`src/rtl/fetch_stage.sv`:
```
// Instruction fetch stage: issues instruction memory reads at PC, fills the IF/ID latch,
// parks a hit in a hold buffer while decode stalls, and drains reads orphaned by a flush.
module fetch_stage #(
  parameter int WORD_W = 32
) (
  input  logic              CLK,
  input  logic              RST,
  input  logic [WORD_W-1:0] PC,
  input  logic [WORD_W-1:0] npc,
  output logic              pc_en,
  output logic              iREN,
  output logic [WORD_W-1:0] iaddr,
  input  logic              ihit,
  input  logic [WORD_W-1:0] iload,
  input  logic              stall,
  input  logic              flush,
  output logic [WORD_W-1:0] ifid_instr,
  output logic [WORD_W-1:0] ifid_pc,
  output logic [WORD_W-1:0] ifid_npc,
  output logic              ifid_valid,
  output logic [1:0]        dbg_state
);

  // FETCH: request at PC. HOLD: hit parked in buffer, no request.
  // DRAIN: finish a request flushed before its hit, data is dropped.
  typedef enum logic [1:0] {
    FETCH = 2'd0,
    HOLD  = 2'd1,
    DRAIN = 2'd2
  } state_t;

  state_t            state, state_n;
  logic [WORD_W-1:0] drain_addr, drain_addr_n;
  logic [WORD_W-1:0] hold_instr, hold_instr_n;
  logic [WORD_W-1:0] hold_pc, hold_pc_n;
  logic [WORD_W-1:0] hold_npc, hold_npc_n;
  logic [WORD_W-1:0] ifid_instr_n, ifid_pc_n, ifid_npc_n;
  logic              ifid_valid_n;

  assign dbg_state = state;

  always_comb begin
    state_n      = state;
    drain_addr_n = drain_addr;
    hold_instr_n = hold_instr;
    hold_pc_n    = hold_pc;
    hold_npc_n   = hold_npc;
    ifid_instr_n = ifid_instr;
    ifid_pc_n    = ifid_pc;
    ifid_npc_n   = ifid_npc;
    ifid_valid_n = ifid_valid;
    pc_en        = 1'b0;
    iREN         = 1'b0;
    iaddr        = PC;

    case (state)
      FETCH: begin
        iREN  = 1'b1;
        iaddr = PC;
        pc_en = flush | ihit;
        if (flush) begin
          ifid_valid_n = 1'b0;
          if (!ihit) begin
            drain_addr_n = PC;
            state_n      = DRAIN;
          end
        end else if (ihit) begin
          if (stall) begin
            hold_instr_n = iload;
            hold_pc_n    = PC;
            hold_npc_n   = npc;
            state_n      = HOLD;
          end else begin
            ifid_instr_n = iload;
            ifid_pc_n    = PC;
            ifid_npc_n   = npc;
            ifid_valid_n = 1'b1;
          end
        end else if (!stall) begin
          ifid_valid_n = 1'b0;
        end
      end

      HOLD: begin
        pc_en = flush;
        if (flush) begin
          ifid_valid_n = 1'b0;
          state_n      = FETCH;
        end else if (!stall) begin
          ifid_instr_n = hold_instr;
          ifid_pc_n    = hold_pc;
          ifid_npc_n   = hold_npc;
          ifid_valid_n = 1'b1;
          state_n      = FETCH;
        end
      end

      DRAIN: begin
        // The memory still owes a hit for drain_addr; keep asking until it arrives.
        iREN  = 1'b1;
        iaddr = drain_addr;
        pc_en = flush;
        if (flush) ifid_valid_n = 1'b0;
        if (ihit)  state_n = FETCH;
      end

      default: state_n = FETCH;
    endcase

    if (RST) begin
      pc_en = 1'b0;
      iREN  = 1'b0;
      iaddr = '0;
    end
  end

  always_ff @(posedge CLK or posedge RST) begin
    if (RST) begin
      state      <= FETCH;
      drain_addr <= '0;
      hold_instr <= '0;
      hold_pc    <= '0;
      hold_npc   <= '0;
      ifid_instr <= '0;
      ifid_pc    <= '0;
      ifid_npc   <= '0;
      ifid_valid <= 1'b0;
    end else begin
      state      <= state_n;
      drain_addr <= drain_addr_n;
      hold_instr <= hold_instr_n;
      hold_pc    <= hold_pc_n;
      hold_npc   <= hold_npc_n;
      ifid_instr <= ifid_instr_n;
      ifid_pc    <= ifid_pc_n;
      ifid_npc   <= ifid_npc_n;
      ifid_valid <= ifid_valid_n;
    end
  end

endmodule
```
`config.mk`:
```
export PLATFORM = ihp-sg13g2
export DESIGN_NAME = fetch_stage
export DESIGN_NICKNAME = d
export VERILOG_FILES = /design/src/rtl/fetch_stage.sv
export SDC_FILE = /design/constraint.sdc
export NUM_CORES = 1
export LEC_CHECK = 0
export ABC_AREA = 1
export BUFFER_PORTS_ARGS = -buffer_cell sg13g2_buf_2
export CAP_MARGIN = 0
export CORE_ASPECT_RATIO = 0.9
export CORE_MARGIN = 22
export CORE_UTILIZATION = 45
export CTS_CLUSTER_DIAMETER = 80
export DETAILED_ROUTE_END_ITERATION = 7
export PLACE_DENSITY = 0.65
export SETUP_SLACK_MARGIN = 0.4
export SYNTH_ARGS = -nofsm -noshare
export SYNTH_HDL_FRONTEND = slang
export SYNTH_SLANG_ARGS = --single-unit
export TNS_END_PERCENT = 20
```
`constraint.sdc`:
```
create_clock -name CLK -period 6 [get_ports CLK]
set_input_delay 0.6 -clock CLK [delete_from_list [all_inputs] [get_ports CLK]]
set_output_delay 0.6 -clock CLK [all_outputs]
set_load 0.02 [all_outputs]
```
Word-level counts from Yosys, hierarchy flattened

Index checks and enable logic that the tools add are counted.

Register bits after elaboration: 227
Input bits: 101

Equality and inequality tests: 14
Muxes and demuxes: 39
Bitwise gates (word level): 3
Reductions and logical operators: 10

Operators with widths:

| kind                                                                  | count |
|---|---|
| 32-bit 2-to-1 mux                                                     | 17 |
| 32-bit case mux with 2 select lines                                   | 3 |
| 2-bit 2-to-1 mux                                                      | 7 |
| 2-bit inequality test, second input constant                          | 7 |
| 3-bit inequality test, second input constant                          | 4 |
| 1-bit 2-to-1 mux                                                      | 9 |
| 2-bit case mux with 3 select lines                                    | 1 |
| 3-bit AND reduction                                                   | 2 |
| 6-bit AND reduction                                                   | 1 |
| 5-bit AND reduction                                                   | 1 |
| 4-bit inequality test, second input constant                          | 1 |
| 4-bit AND reduction                                                   | 1 |
| 2-bit OR reduction                                                    | 2 |
| 1-bit case mux with 3 select lines                                    | 1 |
| 3-bit nonzero test                                                    | 1 |
| 2-bit by 1-bit equality test with 1-bit output, second input constant | 1 |
| 2-bit equality test, second input constant                            | 1 |
| 2-bit zero test                                                       | 1 |
| 1-bit NOT                                                             | 2 |
| 1-bit case mux with 2 select lines                                    | 1 |
| 2-bit nonzero test                                                    | 1 |
| 1-bit bitwise OR                                                      | 1 |

Logic depth before layout (Yosys ltp)

Gate-level depths: netlist of run 1.

Depth in word-level cells: 4
Gate-level depth with buffers: 10
Depth with buffers taken out: 7

Least setup slack after synthesis of run 1

No wires, ideal clock.

Path kind: input to output
Start point: in RST
End point: out iaddr[22]
Arrival: 4.559 ns
Slack: 0.841 ns
Stages on the path: 4
Path buffers: 1
Path through: inv_1 > buf_1 > o21ai_1 > a21oi_1

Word-level cells in the longest chain between the ends: 1

RTL lines:

| item              | RTL line | RTL |
|---|---|---|
| from (decl)       | 7        | `input logic RST,` |
| 32-bit 2-to-1 mux | 110      | `if (RST) begin` |
| to (decl)         | 12       | `output logic [WORD_W-1:0] iaddr,` |

No other way between the ends.

Worst setup path in the final report of run 1

Start point: in RST
End point: out iaddr[20]

The elaborated chain is that of the path after synthesis.

==> results of run 1 <==
-- area by class of cell --
class,count,share of cell area [%]
flip-flops and latches,227,48.2
multi-input cells,739,28.0
repair buffers,387,14.0
clock buffers,42,7.41
inverters,101,2.41
-- sequential cells by signal, indices dropped and copies added, names as in the netlist --
signal	count
dbg_state	2
ifid_pc	32
hold_instr	32
hold_npc	32
ifid_instr	32
ifid_npc	32
drain_addr	32
ifid_valid	1
hold_pc	32
-- cell usage in the layout (no fill, tap or decap), drive strengths merged --
master,instances
nor2b,1
o21ai,191
and2,1
buf,429
a21oi,197
nand2b,2
nor2,172
dfrbpq,227
nor3,2
nand2,171
nand3,2
inv,101
-- cells by family (layout without fill, tap and decap cells) --
kind of cell           after synthesis  count (layout)
AOI/OAI and AO/OA                  388             388
DFF                                227             227
and+or+nand+nor                    351             351
buffers and inverters              187             530
-- layer usage --
| metal | vias up | part of all wire (%) |
|---|---|---|
| Metal1 | 4617 | - |
| Metal2 | 3878 | 52 |
| Metal3 | 62 | 47 |
| Metal4 | 3 | 0.94 |
| Metal5 | - | 0.026 |
-- path summary, 6_finish.rpt --
check | startpoint | to | slack, ns | depth (start not counted)
max in group asynchronous | RST | hold_npc[19] | 3.35 | 10
worst max-delay path | RST | iaddr[20] | 3.23 | 10
min in group asynchronous | RST | hold_pc[9] | 0.70 | 2
worst min-delay path | hold_instr[24] | hold_instr[24] | 0.29 | 2
worst min register to register | hold_instr[24] | hold_instr[24] | 0.29 | 2
worst max register to register | dbg_state[1] | ifid_npc[23] | 3.90 | 12
-- power by group through the flow --
stage	Combinational (mW)	Clock, mW	Sequential, mW
2_1_floorplan	0.613	0	3.32
3_3_place_gp	1.17	0	3.16
3_5_place_dp	1.19	0	3.16
4_1_cts	1.20	1.37	3.16
5_1_grt	1.31	1.42	3.20
6_report	1.17	1.35	3.15
-- worst max-delay path, cell delays in order --
cell	delay (ns)
buf_2	0.08
inv_1	0.16
buf_1	0.20
buf_1	0.21
buf_1	0.23
buf_1	0.25
buf_1	0.17
o21ai_1	0.07
a21oi_1	0.07
buf_2	0.11
-- stage by stage --
| step | setup slack, ns | instance area (um2) |
|---|---|---|
| 6_report | 3.23 | 23100 |
| 5_1_grt | 3.11 | 23100 |
| 4_1_cts | 3.23 | 23100 |
| 3_5_place_dp | 3.02 | 21400 |
| 3_3_place_gp | 3.08 | 21400 |
| 2_1_floorplan | 0.841 | 19700 |
==> results_dict.tcl, run 1 <==
set metrics [dict create \
    coreArea_um2 43300 \
    cts_tree "built" \
    syn_inst 1153 \
    required_ns 5.40 \
    dpl.hpwl_um 30400 \
    fin_crit_ns 2.77 \
    synthMuxAreaShare_pct 0 \
    antenna_cells 0 \
    grt_max_degree 9 \
    final-setup-viol-count 0 \
    cap_violations 0 \
    layoutNonFillerInstCount 1496 \
    use_metal2_pct 18.3 \
    synth_top_area_share_pct 56.4 \
    boundaryPins 234 \
    status "complete, no violations" \
    dp_cells 1454 \
    cts_resized 0 \
    syn_nets 1254 \
    crit_arrival_ns 2.17 \
    synth-xor-area-share_pct 0 \
    hold_slack_ns 0.289 \
    rows 52 \
    wl_per_cell_um 25.4 \
    dieArea_um2 64200 \
    power_frac_seq_pct 55.5 \
    maxSlewViolCount 0 \
    power.internal_mw 4.28 \
    die_y_um 243 \
    ys_ff_latch 227 \
    drt-initial-drc-count 281 \
    critPathMaxFanout 8 \
    cts.sinks 227 \
    ys_warn_count 1 \
    fill_cells 2438 \
    max-slew-margin-rel_pct 83.9 \
    wl_metal4_um 358 \
    synth_area_leaders "dfrbpq_1 (56%), o21ai_1 (8.8%), a21oi_1 (8.7%)" \
    fanout_violations 0 \
    vdd_ir_drop_max_mv 3.24 \
    combPwrFrac_pct 20.7 \
    startpoint_type "input port" \
    rsz0062_at_grt "no" \
    fmax_mhz 362 \
    die_w_um 265 \
    globalRoutemetal4Util_pct 0 \
    synth.most_common_cell "dfrbpq_1" \
    yosysSeqAreaShare_pct 56.4 \
    wl_metal2_um 20000 \
    final_nets 1595 \
    skew_ns 0.00758 \
    place.gp.congestion 0.549 \
    start_util_pct 45.5 \
    worst_pin_slew_ns 0.404 \
    synth-main-ff-cell "dfrbpq_1" \
    leakage_nw 1410 \
    regArea_um2 11100 \
    grt_pass1_wl_um 58400 \
    grt_pass1_vias 8932 \
    synth_simple_gate_area_share_pct 14.7 \
    syn_to_final_growth_pct 17.0 \
    vias 8560 \
    syn_area_um2 19700 \
    finalSetupTns_ns 0 \
    drtAntennaViolNets 0 \
    gr-max-usage-layer "Metal2" \
    wl_metal3_um 17700 \
    drt_wl_total_um 38100 \
    switchingPower_mw 1.39 \
    hold_path.class "reg2reg" \
    nWellTaps 0 \
    end_kind "output pin" \
    p_clk_share_pct 23.8 \
    finalHoldViolCount 0 \
    synth_compound_area_share_pct 18.1 \
    cts_buffer_depth 3 \
    drc 0 \
    antenna_found_initial 0 \
    cts-root-buf "buf_8" \
    cts_buffers 38 \
    htree_levels 3 \
    track_usage_pct 7.68 \
    postCtsHoldBufs 0 \
    drtPass1Iterations 4 \
    clk_pin_slew_ns 0.02 \
    multiInputGateArea_um2 6460 \
    insertion_delay_ns 0.29 \
    grt_util_metal3_pct 13.0 \
    cts_setup_buffers 0 \
    p_sw_share_pct 24.5 \
    synth_comb_area_leader "compound AO/OA/AOI/OAI gates" \
    power_mw 5.68 \
    finalCritPeriodShare_pct 46.1 \
    overflow 0 \
    synthTopCellsByCount "dfrbpq_1 (227), o21ai_1 (191), a21oi_1 (189), nand2_1 (170), inv_1 (100)" \
    power_density_nw_per_um2 246 \
    final_util_pct 53.3 \
    drive_above_1_share_pct 25.1 \
    port_buffers 233 \
    path_class "in2out" \
    synth.distinct_cells 20 \
    syn_area_per_cell_um2 17.1 \
    post_drt_via_cell_ratio 5.72 \
    synth_area_leader_cell "dfrbpq_1" \
]
Power figures use the tool's default switching activity.
==> run 2, diff against run 1 <==
clock period = 2.6 ns   (was 6 ns; I/O delays follow)
==> run 2 against run 1 <==
  * Final area increased by 0.41%
  * Clock power is 130% higher
  * Via count grew 0.46%
  * Critical path depth fell by 3
  * Setup slack worse by 2.4 ns
  * Combinational power up 130%
  * Largest power group unchanged
  * Highest routed layer is now Metal4
  * Register-to-register slack worse by 2.8 ns
  * Utilization grew 0.22 points
  * Count of clock-buffer cells in the layout shrank 1
  * Flip-flop and latch count is the same
  * Sequential power up 130%
==> results_dict.tcl, run 2 (synthesized netlist as in run 1, its figures left out) <==
set metrics [dict create \
    post_drt_via_cell_ratio 5.70 \
    grt_pass1_vias 9061 \
    power_mw 13.1 \
    end_kind "output pin" \
    htree_levels 3 \
    final_util_pct 53.5 \
    drtPass1Iterations 4 \
    dpl.hpwl_um 30600 \
    vias 8599 \
    cp-startpoint "dbg_state[0]" \
    path_class "reg2out" \
    fin_crit_ns 1.80 \
    worst_pin_slew_ns 0.530 \
    final_nets 1605 \
    place.gp.congestion 0.547 \
    cts_buffers 38 \
    port_buffers 233 \
    r2r_end "ifid_instr[16]" \
    vdd_ir_drop_max_mv 6.17 \
    cap_violations 0 \
    start_util_pct 45.5 \
    drive_above_1_share_pct 25.6 \
    track_usage_pct 7.87 \
    r2r_cells 9 \
    die_y_um 243 \
    cts_resized 0 \
    rrSetupSlack_ns 1.06 \
    antenna_cells 0 \
    wl_metal3_um 17900 \
    cts_setup_buffers 0 \
    rsz0062_at_grt "no" \
    required_ns 2.34 \
    finalHoldViolCount 0 \
    cts.sinks 227 \
    critPathMaxFanout 8 \
    drtAntennaViolNets 0 \
    insertion_delay_ns 0.29 \
    maxSlewViolCount 0 \
    power_density_nw_per_um2 565 \
    cts-root-buf "buf_8" \
    grt_max_degree 9 \
    final-setup-viol-count 0 \
    clk_pin_slew_ns 0.02 \
    post-place-ws_ns 1.00 \
    wl_metal2_um 20600 \
    crit_arrival_ns 1.54 \
    fill_cells 2457 \
    overflow 0 \
    hold_path.class "in2reg" \
    antenna_found_initial 0 \
    dieArea_um2 64200 \
    syn_to_final_growth_pct 17.5 \
    cts_tree "built" \
    holdCritStartpoint "iload[13]" \
    die_w_um 265 \
    postCtsHoldBufs 0 \
    endpoint "iaddr[0]" \
    rows 52 \
    leakage_nw 1410 \
    drt_wl_total_um 38800 \
    final.setup.worst_slack_ns 0.803 \
    fmax_mhz 557 \
    layout_common_cells "buf_2 (238), dfrbpq_1 (227), o21ai_1 (191)" \
    finalCritPeriodShare_pct 69.1 \
    boundaryPins 234 \
    drt-initial-drc-count 325 \
    wl_per_cell_um 25.7 \
    coreArea_um2 43300 \
    final_common_cell "buf_2" \
    status "complete, no violations" \
    finalSetupTns_ns 0 \
    r2r_start "dbg_state[1]" \
    hold_slack_ns 0.155 \
    skew_ns 0.00618 \
    startpoint_type "flop" \
    nWellTaps 0 \
    drc 0 \
    max-slew-margin-rel_pct 78.9 \
    cts_buffer_depth 3 \
    wl_metal4_um 244 \
    fanout_violations 0 \
    grt_pass1_wl_um 59800 \
]
==> run 2: layout make-up <==
type	instances	area [um2]	area share (%)
Sequential cell	227	11100	48.0
Inverter	101	555	2.40
Multi-Input combinational cell	739	6460	27.9
Timing Repair Buffer	397	3350	14.5
Clock inverter	3	20.0	0.0861
Clock buffer	41	1660	7.18
==> run 2: worst min path at each step <==
stage	slack, ns	depth (start not counted)	end
floorplan	0.27	2	hold_pc[29]
global placement	0.28	2	hold_instr[13]
detailed placement	0.28	2	hold_instr[22]
CTS	0.13	3	hold_instr[16]
global route	0.12	3	hold_instr[13]
finish	0.16	3	hold_instr[13]
==> run 2: metrics by stage <==
| stage | instances | instance area [um2] |
|---|---|---|
| 6_report | 1508 | 23200 |
| 5_1_grt | 1508 | 23200 |
| 4_1_cts | 1508 | 23200 |
| 3_5_place_dp | 1464 | 21500 |
| 3_3_place_gp | 1464 | 21500 |
| 2_1_floorplan | 1153 | 19700 |
==> run 2: critical path, cell delays in order (launching register included) <==
cell and delay [ns]:
dfrbpq_1 0.22, inv_1 0.09, nand2_1 0.30, buf_1 0.20, buf_1 0.15, o21ai_1 0.11, a21oi_1 0.06, buf_2 0.11
==> run 2: power breakdown <==
part           internal (mW)  switching [mW]  total, mW
clock network           2.04            1.04       3.08
registers               6.70           0.569       7.26
logic                   1.11            1.63       2.74
total                   9.85            3.23       13.1
==> run 2: metal layers <==
metal	share of wire, %	global-route usage, %	vias to the layer above
Metal5	0	0	-
Metal4	0.63	0	0
Metal3	46	13.3	46
Metal2	53	18.8	3916
Metal1	-	-	4637
==> run 3, diff against run 2 <==
PLACE_DENSITY = 0.68   (was 0.65)
clock period = 1.58 ns   (was 2.6 ns; I/O delays follow)
==> run 3 against run 2 <==
  * Global-route usage about the same
  * Setup slack got worse by 0.51 ns
  * Sequential share of layout area decreased by 2.3 points
  * Worst hold slack got worse by 0.099 ns
  * Via count increased by 3.6%
  * Final cell count increased by 3.1%
  * Non-clock buffer count increased by 49
  * Count of clock-buffer cells in the layout increased by 1
  * Clock skew increased by 0.0032 ns
  * Register-to-register slack got worse by 0.76 ns
  * Largest cell class unchanged
  * Largest power group unchanged
==> results_dict.tcl, run 3 (synthesized netlist as in run 1, its figures left out) <==
set metrics [dict create \
    status "complete, no violations" \
    drc 0 \
    coreArea_um2 43300 \
    cts-root-buf "buf_8" \
    hold_path_end "hold_instr[0]" \
    path_class "reg2out" \
    drt-initial-drc-count 386 \
    cap_violations 0 \
    switchingPower_mw 5.44 \
    grt_pass1_wl_um 60200 \
    design_area_um2 24300 \
    antenna_cells 0 \
    cts_tree "built" \
    final-setup-viol-count 0 \
    critPathMaxFanout 7 \
    rrSetupSlack_ns 0.30 \
    hold_path.class "in2reg" \
    hold_path_depth 3 \
    skew_ns 0.00939 \
    r2r_cells 8 \
    antenna_found_initial 0 \
    drtPass1Iterations 5 \
    vias 8909 \
    r2r_end "drain_addr[6]" \
    vdd_ir_drop_max_mv 11.6 \
    finalCritPeriodShare_pct 81.2 \
    boundaryPins 234 \
    rsz0062_at_grt "yes" \
    final_common_cell "buf_2" \
    power.internal_mw 16.6 \
    die_y_um 243 \
    p_sw_share_pct 24.6 \
    place.gp.congestion 0.556 \
    fmax_mhz 779 \
    startpoint_type "flop" \
    htree_levels 3 \
    dpl.hpwl_um 31400 \
    drt_wl_total_um 40000 \
    r2r_start "dbg_state[0]" \
    leakage_nw 1360 \
    p_clk_share_pct 23.3 \
    cts_buffers 38 \
    worst-path-buf-inv 5 \
    layout_common_cells "buf_2 (251), dfrbpq_1 (225), o21ai_1 (191)" \
    port_buffers 233 \
    clk_pin_slew_ns 0.03 \
    grt_pass1_vias 9061 \
    cp_top_family "buffers and inverters" \
    power_frac_seq_pct 54.2 \
    timing.critical_path.mode_cell "buf_8" \
    track_usage_pct 7.91 \
    drtAntennaViolNets 0 \
    syn_to_final_growth_pct 23.4 \
    post_drt_via_cell_ratio 5.73 \
    drive_above_1_share_pct 29.1 \
    final_nets 1654 \
    fin_crit_ns 1.28 \
    fill_cells 2362 \
    placed_area_um2 21900 \
    slowest_stage "dfrbpq_2" \
    required_ns 1.42 \
    maxSlewViolCount 0 \
    end_kind "output pin" \
    rows 52 \
    cts_buffer_depth 3 \
    finalHoldViolCount 0 \
    combPwrFrac_pct 22.6 \
    path_cells "inv_4, nand2_2, buf_8, buf_1, buf_8, o21ai_1, a21oi_1, buf_2" \
    holdCritStartpoint "iload[0]" \
    worst_pin_slew_ns 0.252 \
    fanout_violations 0 \
    start_util_pct 45.5 \
    overflow 0 \
    max-slew-margin-rel_pct 90.0 \
    crit_arrival_ns 1.13 \
    power_density_nw_per_um2 908 \
    wl_per_cell_um 25.8 \
    dieArea_um2 64200 \
    postCtsHoldBufs 0 \
    critical-path-max-stage-delay_ns 0.20 \
    die_w_um 265 \
    insertion_delay_ns 0.29 \
    grt_max_degree 9 \
    finalSetupTns_ns 0 \
    nWellTaps 0 \
    cts.sinks 227 \
]
==> run 3: repair_timing <==
item,in CTS,in global routing
pin swaps,5,12
setup buffers,10,10
gates resized for setup,32,58
endpoints found under the setup margin,179,223
==> run 3: layout make-up <==
| type | count | area (um2) | area share, % |
|---|---|---|---|
| sequential | 227 | 11100 | 45.7 |
| multi-input combinational | 739 | 6510 | 26.7 |
| timing repair buffer | 446 | 4430 | 18.2 |
| clock buffer | 42 | 1710 | 7.02 |
| inverter | 101 | 562 | 2.31 |
==> run 3: power groups by stage <==
stage | registers (mW) | clock network, mW | logic (mW)
after detailed placement | 12.0 | 0 | 4.67
after global routing | 12.1 | 5.41 | 5.47
after CTS | 12.0 | 5.21 | 4.91
after global placement | 12.0 | 0 | 4.55
final | 12.0 | 5.14 | 4.99
after floorplan | 12.5 | 0 | 2.32
==> run 3: how the worst max path moves through the flow <==
stage / startpoint / to / slack [ns] / cells past startpoint
floorplan: dbg_state[0] / iaddr[22] / 0.54 / 6
global placement: RST / hold_instr[13] / 0.22 / 5
detailed placement: RST / hold_instr[13] / 0.23 / 5
CTS: dbg_state[0] / iaddr[14] / 0.29 / 8
global route: dbg_state[0] / drain_addr[6] / 0.19 / 8
finish: dbg_state[0] / iaddr[15] / 0.30 / 8
==> run 3: metal layers <==
| layer | share of wire, % | track usage [%] | routed length (um) |
|---|---|---|---|
| Metal5 | 0 | 0 | 0 |
| Metal4 | 1.9 | 0.0886 | 746 |
| Metal3 | 45 | 13.0 | 17900 |
| Metal2 | 53 | 19.2 | 21400 |
==> run 3: stage by stage <==
| stage | setup WS, ns | utilization, % | total power, mW | instances | hold WS, ns |
|---|---|---|---|---|---|
| 3_3_place_gp | 0.222 | 50.5 | 16.5 | 1493 | 0.279 |
| 5_1_grt | 0.187 | 56.2 | 23.0 | 1555 | 0.0242 |
| 6_report | 0.297 | 56.2 | 22.1 | 1555 | 0.0565 |
| 3_5_place_dp | 0.230 | 50.5 | 16.7 | 1493 | 0.284 |
| 2_1_floorplan | 0.540 | - | 14.8 | 1153 | 0.268 |
| 4_1_cts | 0.286 | 55.2 | 22.1 | 1545 | 0.0282 |
==> run 3: worst register-to-register path, stage delays in order (launching register included) <==
cell and delay, ns:
dfrbpq_2 0.20, buf_1 0.08, buf_2 0.08, nor2_2 0.11, nand3_1 0.09, buf_2 0.14, buf_1 0.16, buf_1 0.17
o21ai_1 0.12
